[config.mk]
export PLATFORM = asap7
export DESIGN_NAME = buzzer_sequencer
export DESIGN_NICKNAME = d
export VERILOG_FILES = /design/src/rtl/buzzer_pkg.sv /design/src/rtl/buzzer_sequencer_seq_timer.sv /design/src/rtl/buzzer_sequencer.sv
export SDC_FILE = /design/constraint.sdc
export NUM_CORES = 1
export LEC_CHECK = 0
export BUFFER_PORTS_ARGS = -buffer_cell BUFx4_ASAP7_75t_R
export CAP_MARGIN = 30
export CORE_MARGIN = 3
export CORE_UTILIZATION = 40
export CORNER = TC
export CTS_CLUSTER_SIZE = 14
export DETAILED_ROUTE_END_ITERATION = 7
export PLACE_DENSITY_LB_ADDON = 0.08
export SYNTH_ARGS = -nofsm -noshare
export SYNTH_HDL_FRONTEND = slang
export SYNTH_SLANG_ARGS = --single-unit
[constraint.sdc]
# times in ps, capacitances in fF
create_clock -name clk -period 480 [get_ports clk]
set_clock_uncertainty 5 [all_clocks]
set_input_delay 24 -clock clk [delete_from_list [all_inputs] [get_ports clk]]
set_output_delay 24 -clock clk [all_outputs]
set_load 5 [all_outputs]
[src/rtl/buzzer_pkg.sv]
// Shared types for the buzzer sequencer: Buzzer mode codes, request patterns,
// sequencer states and the one-entry pending request slot.
package buzzer_pkg;

  typedef enum logic [1:0] {
    MODE_OFF   = 2'b00,
    MODE_CHIRP = 2'b10,
    MODE_SIREN = 2'b11
  } mode_t;

  typedef enum logic [1:0] {
    PAT_NONE   = 2'b00,
    PAT_CHIRP1 = 2'b01,
    PAT_CHIRP2 = 2'b10,
    PAT_CHIRP3 = 2'b11
  } pattern_t;

  typedef enum logic [1:0] {
    IDLE,
    TONE,
    GAP,
    SIREN
  } state_t;

  // Pending request: a siren flag or a chirp count (1..3).
  typedef struct packed {
    logic       siren;
    logic [1:0] beeps;
  } slot_t;

  function automatic int max_u(input int a, input int b);
    return (a > b) ? a : b;
  endfunction

  // The pattern encoding doubles as the chirp count.
  function automatic logic [1:0] chirp_count(input pattern_t p);
    return 2'(p);
  endfunction

endpackage

[src/rtl/buzzer_sequencer_seq_timer.sv]
// seq_timer: loadable saturating down counter. load wins over en; expired is
// high while the count sits at zero, so a load of N-1 gives N enabled cycles.
module seq_timer #(
  parameter int W = 8
) (
  input  logic         clk,
  input  logic         reset,
  input  logic         load,
  input  logic [W-1:0] load_val,
  input  logic         en,
  output logic         expired
);

  logic [W-1:0] cnt;

  // Count down toward zero and hold there; never wraps.
  always_ff @(posedge clk) begin
    if (reset)                   cnt <= '0;
    else if (load)               cnt <= load_val;
    else if (en && cnt != '0)    cnt <= cnt - 1'b1;
  end

  assign expired = (cnt == '0);

endmodule

[src/rtl/buzzer_sequencer.sv]
// buzzer_sequencer: turns chirp/siren requests into Buzzer mode codes, waits
// on buzz_done per tone and inserts a Mode 00 gap between tones so the
// Buzzer's ms counter clears.
// Optional build macro SEQ_TIMEOUT_EN adds a per-tone watchdog that sets a
// sticky timeout_err; without it timeout_err is tied low and tones wait forever.
module buzzer_sequencer
  import buzzer_pkg::*;
#(
  parameter int CLK_HZ         = 100_000_000,
  parameter int GAP_CYCLES     = 200_000,
  parameter int TIMEOUT_CYCLES = 300_000_000
) (
  input  logic       clk,
  input  logic       reset,
  input  logic       req_valid,
  input  logic [1:0] req_pattern,
  input  logic       req_siren,
  output logic       req_ready,
  input  logic       alarm_clear,
  input  logic       buzz_done,
  output logic [1:0] mode,
  output logic       busy,
  output logic       siren_active,
  output logic       timeout_err
);

  localparam int            CW     = $clog2(max_u(GAP_CYCLES, TIMEOUT_CYCLES) + 1);
  localparam logic [CW-1:0] GAP_LD = CW'(GAP_CYCLES - 1);

  state_t     state, state_n;
  mode_t      mode_c;
  slot_t      slot;
  logic       slot_full, slot_acc, slot_clr;
  logic [1:0] beep_cnt, beep_n;
  logic       siren_n, first_cyc, tmo_set;
  logic       siren_req, bypass;
  logic       gap_load, gap_exp, wdg_exp;

  // clock frequency only documents the gap sizing; no logic depends on it
  logic unused_cfg;
  assign unused_cfg = ^CLK_HZ;

  // Clear beats a same-cycle siren request; outside IDLE a siren skips the slot.
  assign siren_req = req_valid && req_siren && !alarm_clear;
  assign bypass    = siren_req && (state != IDLE);
  assign slot_acc  = req_valid && !slot_full && !bypass &&
                     (req_siren ? !alarm_clear : (req_pattern != PAT_NONE));
  assign req_ready = !slot_full;

  // One-entry pending slot; filled on accept, emptied when IDLE picks it up.
  always_ff @(posedge clk) begin
    if (reset) begin
      slot_full <= 1'b0;
      slot      <= '0;
    end else if (slot_acc) begin
      slot_full <= 1'b1;
      slot      <= {req_siren, chirp_count(pattern_t'(req_pattern))};
    end else if (slot_clr) begin
      slot_full <= 1'b0;
    end
  end

  // Gap timer restarts on every entry into GAP.
  assign gap_load = (state_n == GAP) && (state != GAP);

  seq_timer #(.W(CW)) u_gap (
    .clk      (clk),
    .reset    (reset),
    .load     (gap_load),
    .load_val (GAP_LD),
    .en       (state == GAP),
    .expired  (gap_exp)
  );

`ifdef SEQ_TIMEOUT_EN
  localparam logic [CW-1:0] TMO_LD = CW'(TIMEOUT_CYCLES - 1);
  logic wdg_load, wdg_en;

  assign wdg_en   = (state == TONE) || (state == SIREN);
  assign wdg_load = ((state_n == TONE) || (state_n == SIREN)) && (state_n != state);

  seq_timer #(.W(CW)) u_wdg (
    .clk      (clk),
    .reset    (reset),
    .load     (wdg_load),
    .load_val (TMO_LD),
    .en       (wdg_en),
    .expired  (wdg_exp)
  );

  // Sticky watchdog error, cleared only by reset.
  always_ff @(posedge clk) begin
    if (reset)        timeout_err <= 1'b0;
    else if (tmo_set) timeout_err <= 1'b1;
  end
`else
  logic unused_tmo;
  assign wdg_exp     = 1'b0;
  assign unused_tmo  = tmo_set;
  assign timeout_err = 1'b0;
`endif

  // State, chirp count and siren flag registers.
  always_ff @(posedge clk) begin
    if (reset) begin
      state        <= IDLE;
      beep_cnt     <= 2'd0;
      siren_active <= 1'b0;
      first_cyc    <= 1'b0;
    end else begin
      state        <= state_n;
      beep_cnt     <= beep_n;
      siren_active <= siren_n;
      first_cyc    <= (state_n != state);
    end
  end

  // Next-state, counters and mode decode.
  always_comb begin
    state_n  = state;
    beep_n   = beep_cnt;
    siren_n  = siren_active && !alarm_clear;
    slot_clr = 1'b0;
    tmo_set  = 1'b0;
    mode_c   = MODE_OFF;
    case (state)
      IDLE: begin
        if (slot_full) begin
          slot_clr = 1'b1;
          if (slot.siren) begin
            // siren starts with a gap so the Buzzer counter is clean
            siren_n = !alarm_clear;
            beep_n  = 2'd0;
            state_n = GAP;
          end else begin
            beep_n  = slot.beeps;
            state_n = TONE;
          end
        end
      end
      TONE: begin
        mode_c = MODE_CHIRP;
        // done may still be high from the previous tone on the entry cycle
        if (buzz_done && !first_cyc) begin
          beep_n  = (beep_cnt != 2'd0) ? beep_cnt - 2'd1 : 2'd0;
          state_n = GAP;
        end
        if (bypass) begin
          siren_n = 1'b1;
          beep_n  = 2'd0;
          state_n = GAP;
        end
        if (wdg_exp) begin
          tmo_set = 1'b1;
          beep_n  = 2'd0;
          state_n = GAP;
        end
      end
      GAP: begin
        if (bypass) begin
          siren_n = 1'b1;
          beep_n  = 2'd0;
        end
        if (gap_exp) begin
          if (siren_n)              state_n = SIREN;
          else if (beep_n != 2'd0)  state_n = TONE;
          else                      state_n = IDLE;
        end
      end
      SIREN: begin
        mode_c = MODE_SIREN;
        // clear and done both leave via GAP; siren_n already reflects clear
        if (alarm_clear || buzz_done) state_n = GAP;
        if (wdg_exp) begin
          tmo_set = 1'b1;
          beep_n  = 2'd0;
          state_n = GAP;
        end
      end
      default: state_n = IDLE;
    endcase
  end

  assign mode = mode_c;
  assign busy = (state != IDLE);

endmodule

Word-level counts from Yosys, hierarchy flattened. Index checks and enable logic that the tools add are counted.

Register bits after elaboration: 39. Input port bits: 8. Output and inout port bits: 6. Logic and storage cells: 76.

$add $sub $neg: 2. Equality and inequality tests: 8. Multiplexer cells: 30. Bitwise logic cells: 1. Reduce and logical (&&, ||, !) cells: 26.

Operators by type and width (count): 18-bit 2-to-1 mux (2); 29-bit logical NOT (1); 29-bit nonzero test (1); 29-bit by 1-bit subtractor with 29-bit output, second input constant (1); 2-bit 2-to-1 mux (14); 2-bit nonzero test (6); 1-bit logical AND (10); 1-bit 2-to-1 mux (10); 2-bit one-hot mux with 4 select lines (1); 2-bit == test, second input constant (3); 2-bit one-hot mux with 3 select lines (1); 1-bit logical NOT (4); 2-bit inequality test, second input constant (2); 2-bit one-hot mux with 2 select lines (1); 3-bit inequality test, second input constant (1); 1-bit one-hot mux with 3 select lines (1); 3-bit AND reduction (1); 2-bit by 1-bit == test with 1-bit output, second input constant (1); 2-bit logical NOT (1); 2-bit inequality test (1); 2-bit OR reduction (1); 2-bit by 1-bit subtractor with 2-bit output, second input constant (1); 1-bit logical OR (1); 1-bit NOT (1).

Logic depth before layout (Yosys ltp). Gate-level depths: netlist (run 1).

Word-level depth: 13. Mapped depth: 9.

By module. Synthesis (run 1) repeated with hierarchy kept, for this count alone.

Cell total of the unflattened synthesis: 326. Area, all modules: 40.737 sq um.

By module, submodules not included: seq_timer (instances 1, cells each 235, area an instance 30.254 sq um, seq. area each 8.456 sq um); buzzer_sequencer (instances 1, cells each 91, area an instance 10.483 sq um, seq. area each 2.916 sq um).

Least setup slack after synthesis (run 1). OpenSTA, ideal clock, no wires.

Path type: register to register. From: register u_gap.cnt[4]. To: register u_gap.cnt[2]. Library setup time: 20.9 ps. Arrival: 293.9 ps. Required time: 454.1 ps. Setup slack: 160.2 ps. Cell stages (with the launch flop): 8. Buffers on the path: 1. Cells stage by stage: DFFHQNx1 -> AND5x2 -> AND5x2 -> AOI21x1 -> BUFx6f -> OA211x2 -> OR3x1 -> AOI21x1.

Cells in the longest elaborated chain, start to end: 6. Elaborated cells on any way between the ends: 9. Classes of those cells: eq/ne (1); mux (3); reduce/logical (5).

RTL lines: from (decl) (RTL line buzzer_sequencer_seq_timer.sv:14) `logic [W-1:0] cnt;`; from (signal assigned) (RTL line buzzer_sequencer_seq_timer.sv:19) `else if (load) cnt <= load_val;`; from (signal assigned) (RTL line buzzer_sequencer_seq_timer.sv:20) `else if (en && cnt != '0) cnt <= cnt - 1'b1;`; 29-bit logical NOT (RTL line buzzer_sequencer_seq_timer.sv:23) `assign expired = (cnt == '0);`; 2-bit 2-to-1 mux (RTL line buzzer_sequencer.sv:164) `if (gap_exp) begin`; 2-bit one-hot mux with 4 select lines (RTL line buzzer_sequencer.sv:126) `case (state)`; 2-bit == test (RTL line buzzer_sequencer.sv:64) `assign gap_load = (state_n == GAP) && (state != GAP);`; 1-bit logical AND (RTL line buzzer_sequencer.sv:64); 18-bit 2-to-1 mux or 2-bit nonzero test (tied branches).

Parallel ways exist; a longest one is shown, timed or not. A chain may end at the register's enable or synchronous reset.

Worst setup path in the final report (run 1). Ends and elaborated chain as after synthesis.

==> reports/summary.log, run 1 <==
qor: floorplan.die_width 14.91 µm
qor: drt.detailedRoute.firstPassIterationCount 3
qor: drt.routedLengthm2 261 µm
qor: clock_network.cts_buffers 5
qor: timing.finalCriticalPeriod 355.0 ps
qor: power_and_ir_drop.total_power_per_unit_cell_area 8590 nW/µm²
qor: synth.syn-num-nets 253
qor: synth.post_synth_num_cell_types 33
qor: clock_network.worstSkewPairLatency 58 ps
qor: synth.synth-async-reset-ratio 0%
qor: global_routing.grt_pass1_vias 1936
qor: worst_setup_path.cp.required 518 ps
qor: drt.routed_wl 576 µm
qor: worst_setup_path.critPathArrivalTime 393 ps
qor: placed_design.post-place-cells 310
qor: clock_network.clock-root-buffer BUFx2
qor: finish.nets 266
qor: synth.yosysMostFrequentCell DFFHQNx1
qor: finish.num_antenna_cells 0
qor: finish.final.fill_count 397
qor: clock_network.postCtsSetupBuffers 0
qor: clock_network.max_clock_buf_depth 2
qor: global_routing.globalRouteOverflowTotal 0
qor: min_path.hold_start reset
qor: floorplan.ios 14
qor: floorplan.coreArea 76.52 µm²
qor: drt.wire_per_inst 1.783 µm
qor: synth.netlist_top_cells_area DFFHQNx1, AND4x1, XNOR2x2
qor: synth.synth.yosys.seq_area_share 35.78%
qor: floorplan.initial_core_util 41.54%
qor: drt.antenna_violating_nets_post_route 0
qor: synth.mappedNetlistArea 31.78 µm²
qor: synth.syn-mean-instance-area 0.1297 µm²
qor: synth.synth.cells.most_frequent DFFHQNx1, INVx1, AND4x1
qor: finish.layout-drive-gt1-share 35.52%
qor: worst_setup_path.crit_path_start_kind register
qor: worst_setup_path.capture_point_of_the_worst_path u_gap.cnt[2]
qor: finish.area_growth_syn_to_layout 12.34%
qor: worst_setup_path.crit_start u_gap.cnt[4]
qor: synth.postSynthRegisterBits 39
qor: clock_network.postCtsResizedCells 0
qor: placed_design.gpl.final_weighted_congestion 0.5268
qor: timing.final.period_utilization 73.97%
qor: drt.drt_first_iter_violations 36
qor: synth.post_synth_inst_count 245
qor: worst_setup_path.timing.reg2reg.worst_path_depth 7
qor: power_and_ir_drop.design_power_total 0.3067 mW
qor: drt.drt-vias-per-instance 6.585
qor: worst_setup_path.worst_r2r_startpoint u_gap.cnt[4]
qor: min_path.hp-class input port to register
qor: drt.m3_wirelength 267 µm
qor: timing.achievable-frequency 2817 MHz
qor: synth.synth_area_leader DFFHQNx1
qor: global_routing.grt_start_max_net_pins 19
qor: worst_setup_path.regToRegEndpoint u_gap.cnt[2]
qor: power_and_ir_drop.ir_worst_vdd 0.003045 V
qor: clock_network.cts_tree done
qor: placed_design.io_buffer_count 12
qor: finish.multiInputGateArea 18.23 µm²
qor: clock_network.clkTransAtPathRegs 42 ps
qor: clock_network.tritoncts_num_sinks 39
qor: drt.wl_m4 25 µm
qor: synth.ys_dominant_reg_cell DFFHQNx1
qor: clock_network.clock_tree.htree_level_count 2
qor: timing.report.final.hold_viol_count 0
qor: floorplan.die-height 14.91 µm
qor: global_routing.track_usage 3.128%
qor: synth.netlist.area_leader.share 35.78%
qor: placed_design.dp_hpwl 417.1 µm
qor: timing.slew-limit-headroom 62.89%
qor: timing.setup_total_negative_slack 0 ps
qor: clock_network.number_of_buffers_inserted_by_hold_repair_at_cts 5
qor: global_routing.grt_first_pass_wirelength 928 µm
qor: drt.drc 0
qor: timing.whs 4.583 ps
qor: power_and_ir_drop.total_leakage_power 33.40 nW
qor: finish.final-instance-count-excl-fill 323
qor: finish.final-seq-area 11.37 µm²
qor: run_status.outcome completed
qor: floorplan.die-area 222.4 µm²
qor: timing.rsz_0062_raised_after_global_routing false
qor: synth.synth_warnings 1
qor: drt.num_vias 2127
qor: worst_setup_path.worst-setup-path-type register to register
qor: run.drv_cap 0
qor: timing.max_transition_viols_final 0
qor: floorplan.placement_rows 32
qor: worst_setup_path.type_of_destination_of_the_critical_path register
qor: timing.worst_pin_slew 118.8 ps
qor: timing.setup_viol_count_final 0
qor: worst_setup_path.reg2reg_setup_slack 125 ps
qor: worst_setup_path.crit_fanout 17
==> report_power, final <==
part | internal (mW) | switching (mW) | total [mW] | leakage [nW]
sequential | 0.109 | 0.0105 | 0.120 | 8.62
combinational | 0.0474 | 0.0485 | 0.0959 | 22.9
clock | 0.0533 | 0.0377 | 0.0910 | 1.93
total | 0.210 | 0.0966 | 0.307 | 33.4
==> flip-flops by register name (all words and copies together), names as in the netlist <==
name	count
beep_cnt	2
first_cyc	1
siren_active	1
slot	3
slot_full	1
state	2
u_gap.cnt	29
==> cells by family after synthesis <==
group	synth area share, %
flops	35.78
simple gates	30.92
xor+xnor	6.055
compound gates	20.37
buf+inv	6.743
other cells	0.1376
==> per-layer routing <==
| metal | vias to the layer above | track usage, % | part of all wire (%) |
|---|---|---|---|
| M7 | - | 0 | 0 |
| M6 | 0 | 0 | 0 |
| M5 | 0 | 1.307 | 3.6 |
| M4 | 16 | 0.9915 | 4.3 |
| M3 | 59 | 5.707 | 46 |
| M2 | 1156 | 7.216 | 45 |
| M1 | 896 | - | - |
==> critical path, cell delays in order, from the launching register on <==
cell,delay (ps)
DFFHQNx1,82
AND5x2,53
AND5x2,48
AOI21x1,31
BUFx6f,34
OA211x2,40
OR3x1,32
AOI21x1,13
==> worst min path at each step <==
| stage | to | cells after the start |
|---|---|---|
| 4_1_cts | u_gap.cnt[0] | 3 |
| 2_1_floorplan | slot[0] | 1 |
| 3_5_place_dp | u_gap.cnt[2] | 1 |
| 5_1_grt | u_gap.cnt[5] | 3 |
| 6_report | u_gap.cnt[8] | 3 |
| 3_3_place_gp | u_gap.cnt[2] | 1 |
==> metrics by stage <==
step | utilization, % | worst slack [ps] | instance area [µm²]
2_1_floorplan | - | 160.2 | 31.78
3_3_place_gp | 44.23 | 108.1 | 33.84
3_5_place_dp | 44.42 | 130.5 | 33.99
4_1_cts | 46.67 | 126.0 | 35.71
5_1_grt | 46.67 | 110.0 | 35.71
6_report | 46.67 | 125.0 | 35.71
==> area by class of cell <==
| type | instances | area share (%) |
|---|---|---|
| inverter | 25 | 3.103 |
| clock buffer | 7 | 3.471 |
| tie | 1 | 0.1225 |
| tap | 64 | 5.227 |
| clock inverter | 1 | 0.3267 |
| multi-input combinational | 168 | 51.04 |
| timing repair buffer | 18 | 4.859 |
| sequential | 39 | 31.85 |
==> layout by cell type (no fill, tap or decap), drive strengths merged, types with 5 or more instances in the layout <==
master / instances
AND2: 18
AND3: 17
AND4: 19
AND5: 5
AOI21: 10
BUF: 25
DFFHQN: 39
INV: 26
NAND2: 7
NOR2: 15
OA21: 15
OA211: 11
OR3: 12
XNOR2: 10
Note: power is estimated with default switching activity, not from simulation.
==> run 2: changes to the inputs <==
--- a/config.mk
+++ b/config.mk
@@ -5,6 +5,7 @@
 export SDC_FILE = /design/constraint.sdc
 export NUM_CORES = 1
 export LEC_CHECK = 0
+export ABC_AREA = 1
 export BUFFER_PORTS_ARGS = -buffer_cell BUFx4_ASAP7_75t_R
 export CAP_MARGIN = 30
 export CORE_MARGIN = 3
==> constraint.sdc (replaced) <==
# times in ps, capacitances in fF
create_clock -name clk -period 370 [get_ports clk]
set_clock_uncertainty 5 [all_clocks]
set_input_delay 18.5 -clock clk [delete_from_list [all_inputs] [get_ports clk]]
set_output_delay 18.5 -clock clk [all_outputs]
set_load 5 [all_outputs]
==> run 2 against run 1 <==
  * Flip-flop and latch count unchanged
  * Sequential power up 26%
  * Worst hold slack worse by 1.5 ps
  * Synthesized cell count up 29%
  * Die area up 12%
  * Critical endpoint is now u_gap.cnt[3]
==> reports/summary.log, run 2 <==
qor: floorplan.placement_rows 35 [was 32]
qor: clock_network.tritoncts_num_sinks 39 [unchanged]
qor: clock_network.clkTransAtPathRegs 36 ps [was 42 ps]
qor: global_routing.track_usage 3.268% [was 3.128%]
qor: timing.finalCriticalPeriod 338.8 ps [was 355.0 ps]
qor: run.drv_cap 0 [unchanged]
qor: finish.mostFrequentLayoutCells AOI21x1, INVx1, NAND2x1 [was DFFHQNx1, INVx1, AND4x1]
qor: drt.wire_per_inst 1.606 µm [was 1.783 µm]
qor: finish.top_register u_gap.cnt [unchanged]
qor: floorplan.die_width 15.81 µm [was 14.91 µm]
qor: floorplan.initial_core_util 41.64% [was 41.54%]
qor: synth.post_synth_inst_count 317 [was 245]
qor: worst_setup_path.crit_path_start_kind register [unchanged]
qor: synth.syn-mean-instance-area 0.1213 µm² [was 0.1297 µm²]
qor: synth.mappedNetlistArea 38.46 µm² [was 31.78 µm²]
qor: clock_network.clock_tree.htree_level_count 2 [unchanged]
qor: power_and_ir_drop.ir_worst_vdd 0.002693 V [was 0.003045 V]
qor: synth.synth.cells.most_frequent AOI21x1, INVx1, NAND2x1 [was DFFHQNx1, INVx1, AND4x1]
qor: floorplan.coreArea 92.36 µm² [was 76.52 µm²]
qor: synth.ys_dominant_reg_cell DFFHQNx1 [unchanged]
qor: timing.slew-limit-headroom 58.18% [was 62.89%]
qor: global_routing.grt_pass1_vias 2361 [was 1936]
qor: synth.syn-num-nets 325 [was 253]
qor: global_routing.globalRouteOverflowTotal 0 [unchanged]
qor: synth.yosysMostFrequentCell AOI21x1 [was DFFHQNx1]
qor: synth.synth.yosys.seq_area_share 29.57% [was 35.78%]
qor: synth.synth-async-reset-ratio 0% [unchanged]
qor: finish.nets 340 [was 266]
qor: synth.postSynthRegisterBits 39 [unchanged]
qor: clock_network.worstSkewPairLatency 53 ps [was 58 ps]
qor: synth.synth_area_leader DFFHQNx1 [unchanged]
qor: worst_setup_path.cp.required 404 ps [was 518 ps]
qor: placed_design.dp_hpwl 496.9 µm [was 417.1 µm]
qor: finish.num_antenna_cells 0 [unchanged]
qor: synth.post_synth_num_cell_types 34 [was 33]
qor: placed_design.io_buffer_count 12 [unchanged]
qor: finish.area_growth_syn_to_layout 7.506% [was 12.34%]
qor: synth.netlist.area_leader.share 29.57% [was 35.78%]
qor: timing.achievable-frequency 2952 MHz [was 2817 MHz]
qor: global_routing.grt_start_max_net_pins 21 [was 19]
qor: floorplan.ios 14 [unchanged]
qor: timing.max_transition_viols_final 0 [unchanged]
qor: floorplan.die-area 249.8 µm² [was 222.4 µm²]
qor: finish.layout.core_utilization 44.77% [was 46.67%]
qor: drt.detailedRoute.firstPassIterationCount 2 [was 3]
qor: finish.layout-drive-gt1-share 19.34% [was 35.52%]
qor: finish.reg.largest.list u_gap.cnt: 29 flops, slot: 3 flops [unchanged]
qor: finish.layout.cells.most_common AOI21x1 [was DFFHQNx1]
qor: power_and_ir_drop.total_power_per_unit_cell_area 10200 nW/µm² [was 8590 nW/µm²]
qor: drt.drt-vias-per-instance 6.112 [was 6.585]
qor: drt.num_vias 2451 [was 2127]
qor: placed_design.gpl.final_weighted_congestion 0.5298 [was 0.5268]
qor: synth.synth_warnings 1 [unchanged]
qor: drt.drt_first_iter_violations 19 [was 36]
qor: power_and_ir_drop.total_leakage_power 35.56 nW [was 33.40 nW]
qor: drt.drc 0 [unchanged]
qor: timing.rsz_0062_raised_after_global_routing false [unchanged]
qor: synth.netlist_top_cells_area DFFHQNx1, AOI21x1, NAND2x1 [was DFFHQNx1, AND4x1, XNOR2x2]
qor: timing.worst_pin_slew 133.8 ps [was 118.8 ps]
qor: timing.final.period_utilization 91.56% [was 73.97%]
qor: clock_network.clock-root-buffer BUFx2 [unchanged]
qor: timing.report.final.hold_viol_count 0 [unchanged]
qor: worst_setup_path.crit_fanout 14 [was 17]
qor: drt.routed_wl 644 µm [was 576 µm]
qor: clock_network.max_clock_buf_depth 2 [unchanged]
qor: run_status.outcome completed [unchanged]
qor: timing.setup_total_negative_slack 0 ps [unchanged]
qor: worst_setup_path.type_of_destination_of_the_critical_path register [unchanged]
qor: clock_network.postCtsSetupBuffers 0 [unchanged]
qor: clock_network.cts_buffers 5 [unchanged]
qor: worst_setup_path.critPathArrivalTime 373 ps [was 393 ps]
qor: timing.setup_viol_count_final 0 [unchanged]
qor: clock_network.cts_tree done [unchanged]
qor: finish.largest_register_ff_count 29 [unchanged]
qor: global_routing.grt_first_pass_wirelength 1085 µm [was 928 µm]
qor: drt.antenna_violating_nets_post_route 0 [unchanged]
qor: min_path.hp-class input port to register [unchanged]
qor: floorplan.die-height 15.81 µm [was 14.91 µm]
qor: worst_setup_path.worst-setup-path-type register to register [unchanged]
## run 2: cell types whose count changed after synthesis, sizes merged, moves of 18 or more
cell / delta
OAI21: +20
AO21: +20
AOI21: +36
INV: +20
NAND2: +38
AND4: -18
## run 2: metal layers
layer | global-route usage [%] | wire (µm) | share of wire (%)
M2 | 7.521 | 296 | 46
M3 | 6.331 | 306 | 48
M4 | 1.009 | 20 | 3.1
M5 | 0.9454 | 20 | 3.1
M6 | 0 | 0 | 0
M7 | 0 | 0 | 0
## run 2: worst paths after layout
check,cells past startpoint,endpoint,slack [ps],from
setup / recovery,10,u_gap.cnt[3],31,u_gap.cnt[0]
hold / removal,4,siren_active,3,alarm_clear
setup reg to reg,10,u_gap.cnt[3],31,u_gap.cnt[0]
hold reg to reg,1,u_gap.cnt[28],45,u_gap.cnt[28]
## run 2: layout make-up
| cell class | count | area (µm²) |
|---|---|---|
| clock buffers | 6 | 0.4374 |
| fillers | 523 | 51.02 |
| inverters | 45 | 2.027 |
| multi-input cells | 219 | 23.47 |
| flip-flops and latches | 39 | 11.37 |
| well taps | 70 | 2.041 |
| tie cells | 1 | 0.04374 |
| repair buffers | 21 | 1.954 |
## run 2: cell families (layout without fill, tap and decap cells)
kind of cell | count (synthesis) | after routing | synth area share, %
simple gates | 107 | 107 | 27.86
compound gates | 103 | 103 | 29.42
buf+inv | 58 | 72 | 9.287
flops | 39 | 39 | 29.57
xor+xnor | 9 | 9 | 3.753
other cells | 1 | 1 | 0.1137
## run 2: critical path: stages (launching register included)
cell,delay [ps]
DFFHQNx1,76
NAND2x2,30
NOR2x2,23
NAND2x2,35
NOR3x2,27
NAND2x2,25
NAND2x2,14
BUFx3,35
AOI21x1,21
NOR2x1,14
AOI21x1,13
## run 2: stage by stage
| step | instance area, µm² | total power, mW | hold WS, ps | worst slack [ps] | std cells |
|---|---|---|---|---|---|
| floorplan | 38.46 | 0.3546 | 32.90 | 61.94 | 317 |
| global placement | 40.62 | 0.3721 | 45.24 | 39.76 | 391 |
| detailed placement | 40.62 | 0.3728 | 46.17 | 33.44 | 391 |
| CTS | 41.20 | 0.4256 | 0.8783 | 28.61 | 399 |
| global route | 41.35 | 0.4402 | 2.544 | 11.66 | 401 |
| finish | 41.35 | 0.4218 | 3.053 | 31.22 | 401 |
## run 2: repair_timing
action / CTS / global route
resized for setup: 0 / 0
hold endpoints to repair: 17 / 2
hold buffers: 2 / 2
setup endpoints to repair: 0 / 0
## run 2: report_power, final
part           internal [mW]  leakage (nW)  switching (mW)
combinational         0.0790          26.5           0.136
clock                 0.0166         0.409          0.0392
sequential             0.140          8.60          0.0106
==> run 3: changes to the inputs <==
--- a/config.mk
+++ b/config.mk
@@ -13,6 +13,7 @@
 export CORNER = TC
 export CTS_CLUSTER_SIZE = 14
 export DETAILED_ROUTE_END_ITERATION = 7
+export GPL_TIMING_DRIVEN = 0
 export PLACE_DENSITY_LB_ADDON = 0.08
 export SYNTH_ARGS = -nofsm -noshare
 export SYNTH_HDL_FRONTEND = slang
==> run 3 against run 2 <==
  * Die area stayed put
  * Sequential power hardly changed
  * Highest routed layer unchanged
  * Combinational power is 2% higher
  * First-iteration DRC count is 120% higher
  * Wire length is 0.16% higher
  * Clock power is 0.7% lower
  * Core utilization is 1.2 points higher
  * Sequential share of layout area is 0.70 points lower
  * Total power is 0.96% higher
==> reports/summary.log, run 3 (synthesis results as in run 2) <==
qor: timing.setup_viol_count_final 0 [unchanged]
qor: power_and_ir_drop.ir_worst_vdd 0.002253 V [was 0.002693 V]
qor: power_and_ir_drop.total_leakage_power 37.97 nW [was 35.56 nW]
qor: timing.finalCriticalPeriod 343.6 ps [was 338.8 ps]
qor: finish.largest_register_ff_count 29 [unchanged]
qor: finish.layout.core_utilization 45.94% [was 44.77%]
qor: drt.wire_per_inst 1.577 µm [was 1.606 µm]
qor: clock_network.max_clock_buf_depth 2 [unchanged]
qor: floorplan.placement_rows 35 [unchanged]
qor: timing.achievable-frequency 2910 MHz [was 2952 MHz]
qor: timing.worst_pin_slew 85.24 ps [was 133.8 ps]
qor: clock_network.cts_buffers 5 [unchanged]
qor: clock_network.tritoncts_num_sinks 39 [unchanged]
qor: run.drv_cap 0 [unchanged]
qor: placed_design.gpl.final_weighted_congestion 0.4946 [was 0.5298]
qor: timing.setup_total_negative_slack 0 ps [unchanged]
qor: floorplan.initial_core_util 41.64% [unchanged]
qor: worst_setup_path.crit_path_start_kind register [unchanged]
qor: worst_setup_path.type_of_destination_of_the_critical_path register [unchanged]
qor: drt.m3_wirelength 308 µm [was 306 µm]
qor: power_and_ir_drop.design_power_total 0.4259 mW [was 0.4218 mW]
qor: drt.antenna_violating_nets_post_route 0 [unchanged]
qor: worst_setup_path.cp.required 404 ps [about the same]
qor: power_and_ir_drop.total_power_per_unit_cell_area 10040 nW/µm² [was 10200 nW/µm²]
qor: finish.layout.cells.most_common AOI21x1 [unchanged]
qor: global_routing.globalRouteOverflowTotal 0 [unchanged]
qor: drt.detailedRoute.firstPassIterationCount 4 [was 2]
qor: placed_design.post-place-cells 398 [was 391]
qor: drt.drc 0 [unchanged]
qor: global_routing.grt_start_max_net_pins 11 [was 21]
qor: worst_setup_path.regToRegEndpoint u_gap.cnt[10] [was u_gap.cnt[3]]
qor: timing.final.period_utilization 92.87% [was 91.56%]
qor: worst_setup_path.critical_path_cell_by_cell NAND2x2, NOR2x2, NAND2x2, NOR3x2, NAND2x2, NAND2x2, INVx3, BUFx6f, AOI21x1, AOI21x1 [was NAND2x2, NOR2x2, NAND2x2, NOR3x2, NAND2x2, NAND2x2, BUFx3, AOI21x1, NOR2x1, AOI21x1]
qor: clock_network.cts_tree done [unchanged]
qor: finish.nets 348 [was 340]
qor: min_path.hp-class input port to register [unchanged]
qor: worst_setup_path.worst-setup-path-type register to register [unchanged]
qor: finish.area_growth_syn_to_layout 10.31% [was 7.506%]
qor: clock_network.clock_tree.htree_level_count 2 [unchanged]
qor: finish.mostFrequentLayoutCells AOI21x1, INVx1, NAND2x1 [unchanged]
qor: worst_setup_path.critPathArrivalTime 377 ps [was 373 ps]
qor: floorplan.die-area 249.8 µm² [unchanged]
qor: finish.num_antenna_cells 0 [unchanged]
qor: drt.drt-vias-per-instance 6.022 [was 6.112]
qor: timing.slew-limit-headroom 73.36% [was 58.18%]
qor: placed_design.io_buffer_count 11 [was 12]
qor: global_routing.track_usage 3.310% [was 3.268%]
qor: drt.routedLengthm2 286 µm [was 296 µm]
qor: worst_setup_path.crit_start u_gap.cnt[0] [unchanged]
qor: worst_setup_path.capture_point_of_the_worst_path u_gap.cnt[10] [was u_gap.cnt[3]]
qor: global_routing.grt_pass1_vias 2399 [was 2361]
qor: drt.wl_m4 22 µm [was 20 µm]
qor: clock_network.worstSkewPairLatency 53 ps [about the same]
qor: drt.routed_wl 645 µm [was 644 µm]
qor: clock_network.clkTransAtPathRegs 34 ps [was 36 ps]
qor: floorplan.die-height 15.81 µm [unchanged]
qor: worst_setup_path.worst_r2r_startpoint u_gap.cnt[0] [unchanged]
qor: run_status.outcome completed [unchanged]
qor: worst_setup_path.timing.critical_path.slowest_cell_delay 77 ps [was 76 ps]
qor: floorplan.ios 14 [unchanged]
qor: floorplan.die_width 15.81 µm [unchanged]
qor: timing.report.final.hold_viol_count 0 [unchanged]
qor: timing.max_transition_viols_final 0 [unchanged]
qor: placed_design.dp_hpwl 506.4 µm [was 496.9 µm]
qor: finish.layout-drive-gt1-share 21.24% [was 19.34%]
qor: floorplan.coreArea 92.36 µm² [unchanged]
qor: finish.final-instance-count-excl-fill 409 [was 401]
qor: finish.reg.largest.list u_gap.cnt: 29 flops, slot: 3 flops [unchanged]
qor: worst_setup_path.reg2reg_setup_slack 26 ps [was 31 ps]
qor: drt.drt_first_iter_violations 41 [was 19]
qor: drt.num_vias 2463 [was 2451]
qor: global_routing.grt_first_pass_wirelength 1098 µm [was 1085 µm]
qor: timing.rsz_0062_raised_after_global_routing false [unchanged]
qor: clock_network.postCtsResizedCells 0 [unchanged]
qor: timing.whs 5.117 ps [was 3.053 ps]
qor: worst_setup_path.crit_fanout 10 [was 14]
qor: worst_setup_path.critical_path.most_common_cell NAND2x2 [unchanged]
qor: worst_setup_path.timing.reg2reg.worst_path_depth 10 [unchanged]
qor: finish.top_register u_gap.cnt [unchanged]
qor: clock_network.clock-root-buffer BUFx2 [unchanged]
qor: worst_setup_path.slowest_stage DFFHQNx1 [unchanged]
run 3: cell count changes in the layout (fill, tap and decap cells not counted), sizes merged:
| cell | before | now |
|---|---|---|
| BUF | 27 | 35 |
run 3: worst max-delay path, delay by kind of cell, from the launching register on:
family	cells	cell delay (ps)
DFF	1	77
and+or+nand+nor	6	169
buffers and inverters	2	45
AOI/OAI and AO/OA	2	27
run 3: layout make-up:
type	instances	area (µm²)
tap	70	2.041
tie	1	0.04374
clock buffer	6	0.4374
sequential	39	11.37
multi-input combinational	219	23.47
fill	526	49.94
timing repair buffer	16	1.487
inverter	45	2.027
buffer	13	1.545
run 3: where the power goes:
part / internal [mW] / switching (mW) / total [mW] / leakage [nW]
combinational: 0.0825 / 0.138 / 0.220 / 29.0
clock: 0.0166 / 0.0388 / 0.0554 / 0.409
sequential: 0.140 / 0.0101 / 0.150 / 8.60
total: 0.239 / 0.187 / 0.426 / 38.0
run 3: how the worst min path moves through the flow:
stage              startpoint           end  slack, ps  cells past startpoint
6_report          alarm_clear  siren_active          5                      4
5_1_grt           alarm_clear  siren_active          2                      4
4_1_cts           alarm_clear  siren_active          3                      4
3_5_place_dp            reset   beep_cnt[0]         44                      2
3_3_place_gp            reset   beep_cnt[0]         44                      2
2_1_floorplan  req_pattern[1]       slot[1]         33                      1
run 3: stage by stage:
| stage | worst slack (ps) | instance area, µm² |
|---|---|---|
| 2_1_floorplan | 61.94 | 38.46 |
| 3_3_place_gp | 29.47 | 41.63 |
| 3_5_place_dp | 27.61 | 41.63 |
| 4_1_cts | 25.15 | 42.43 |
| 5_1_grt | 7.050 | 42.43 |
| 6_report | 26.38 | 42.43 |
run 3: layer usage:
layer	vias up	global-route usage (%)	part of all wire (%)
M7	-	0	0
M6	0	0	0
M5	0	1.218	4.2
M4	19	0.9937	3.4
M3	51	6.343	48
M2	1325	7.502	44
M1	1068	-	-
run 3: repair_timing:
action | CTS | global route
hold endpoints to repair | 9 | 0
hold buffers | 5 | 0
setup buffers | 0 | 0
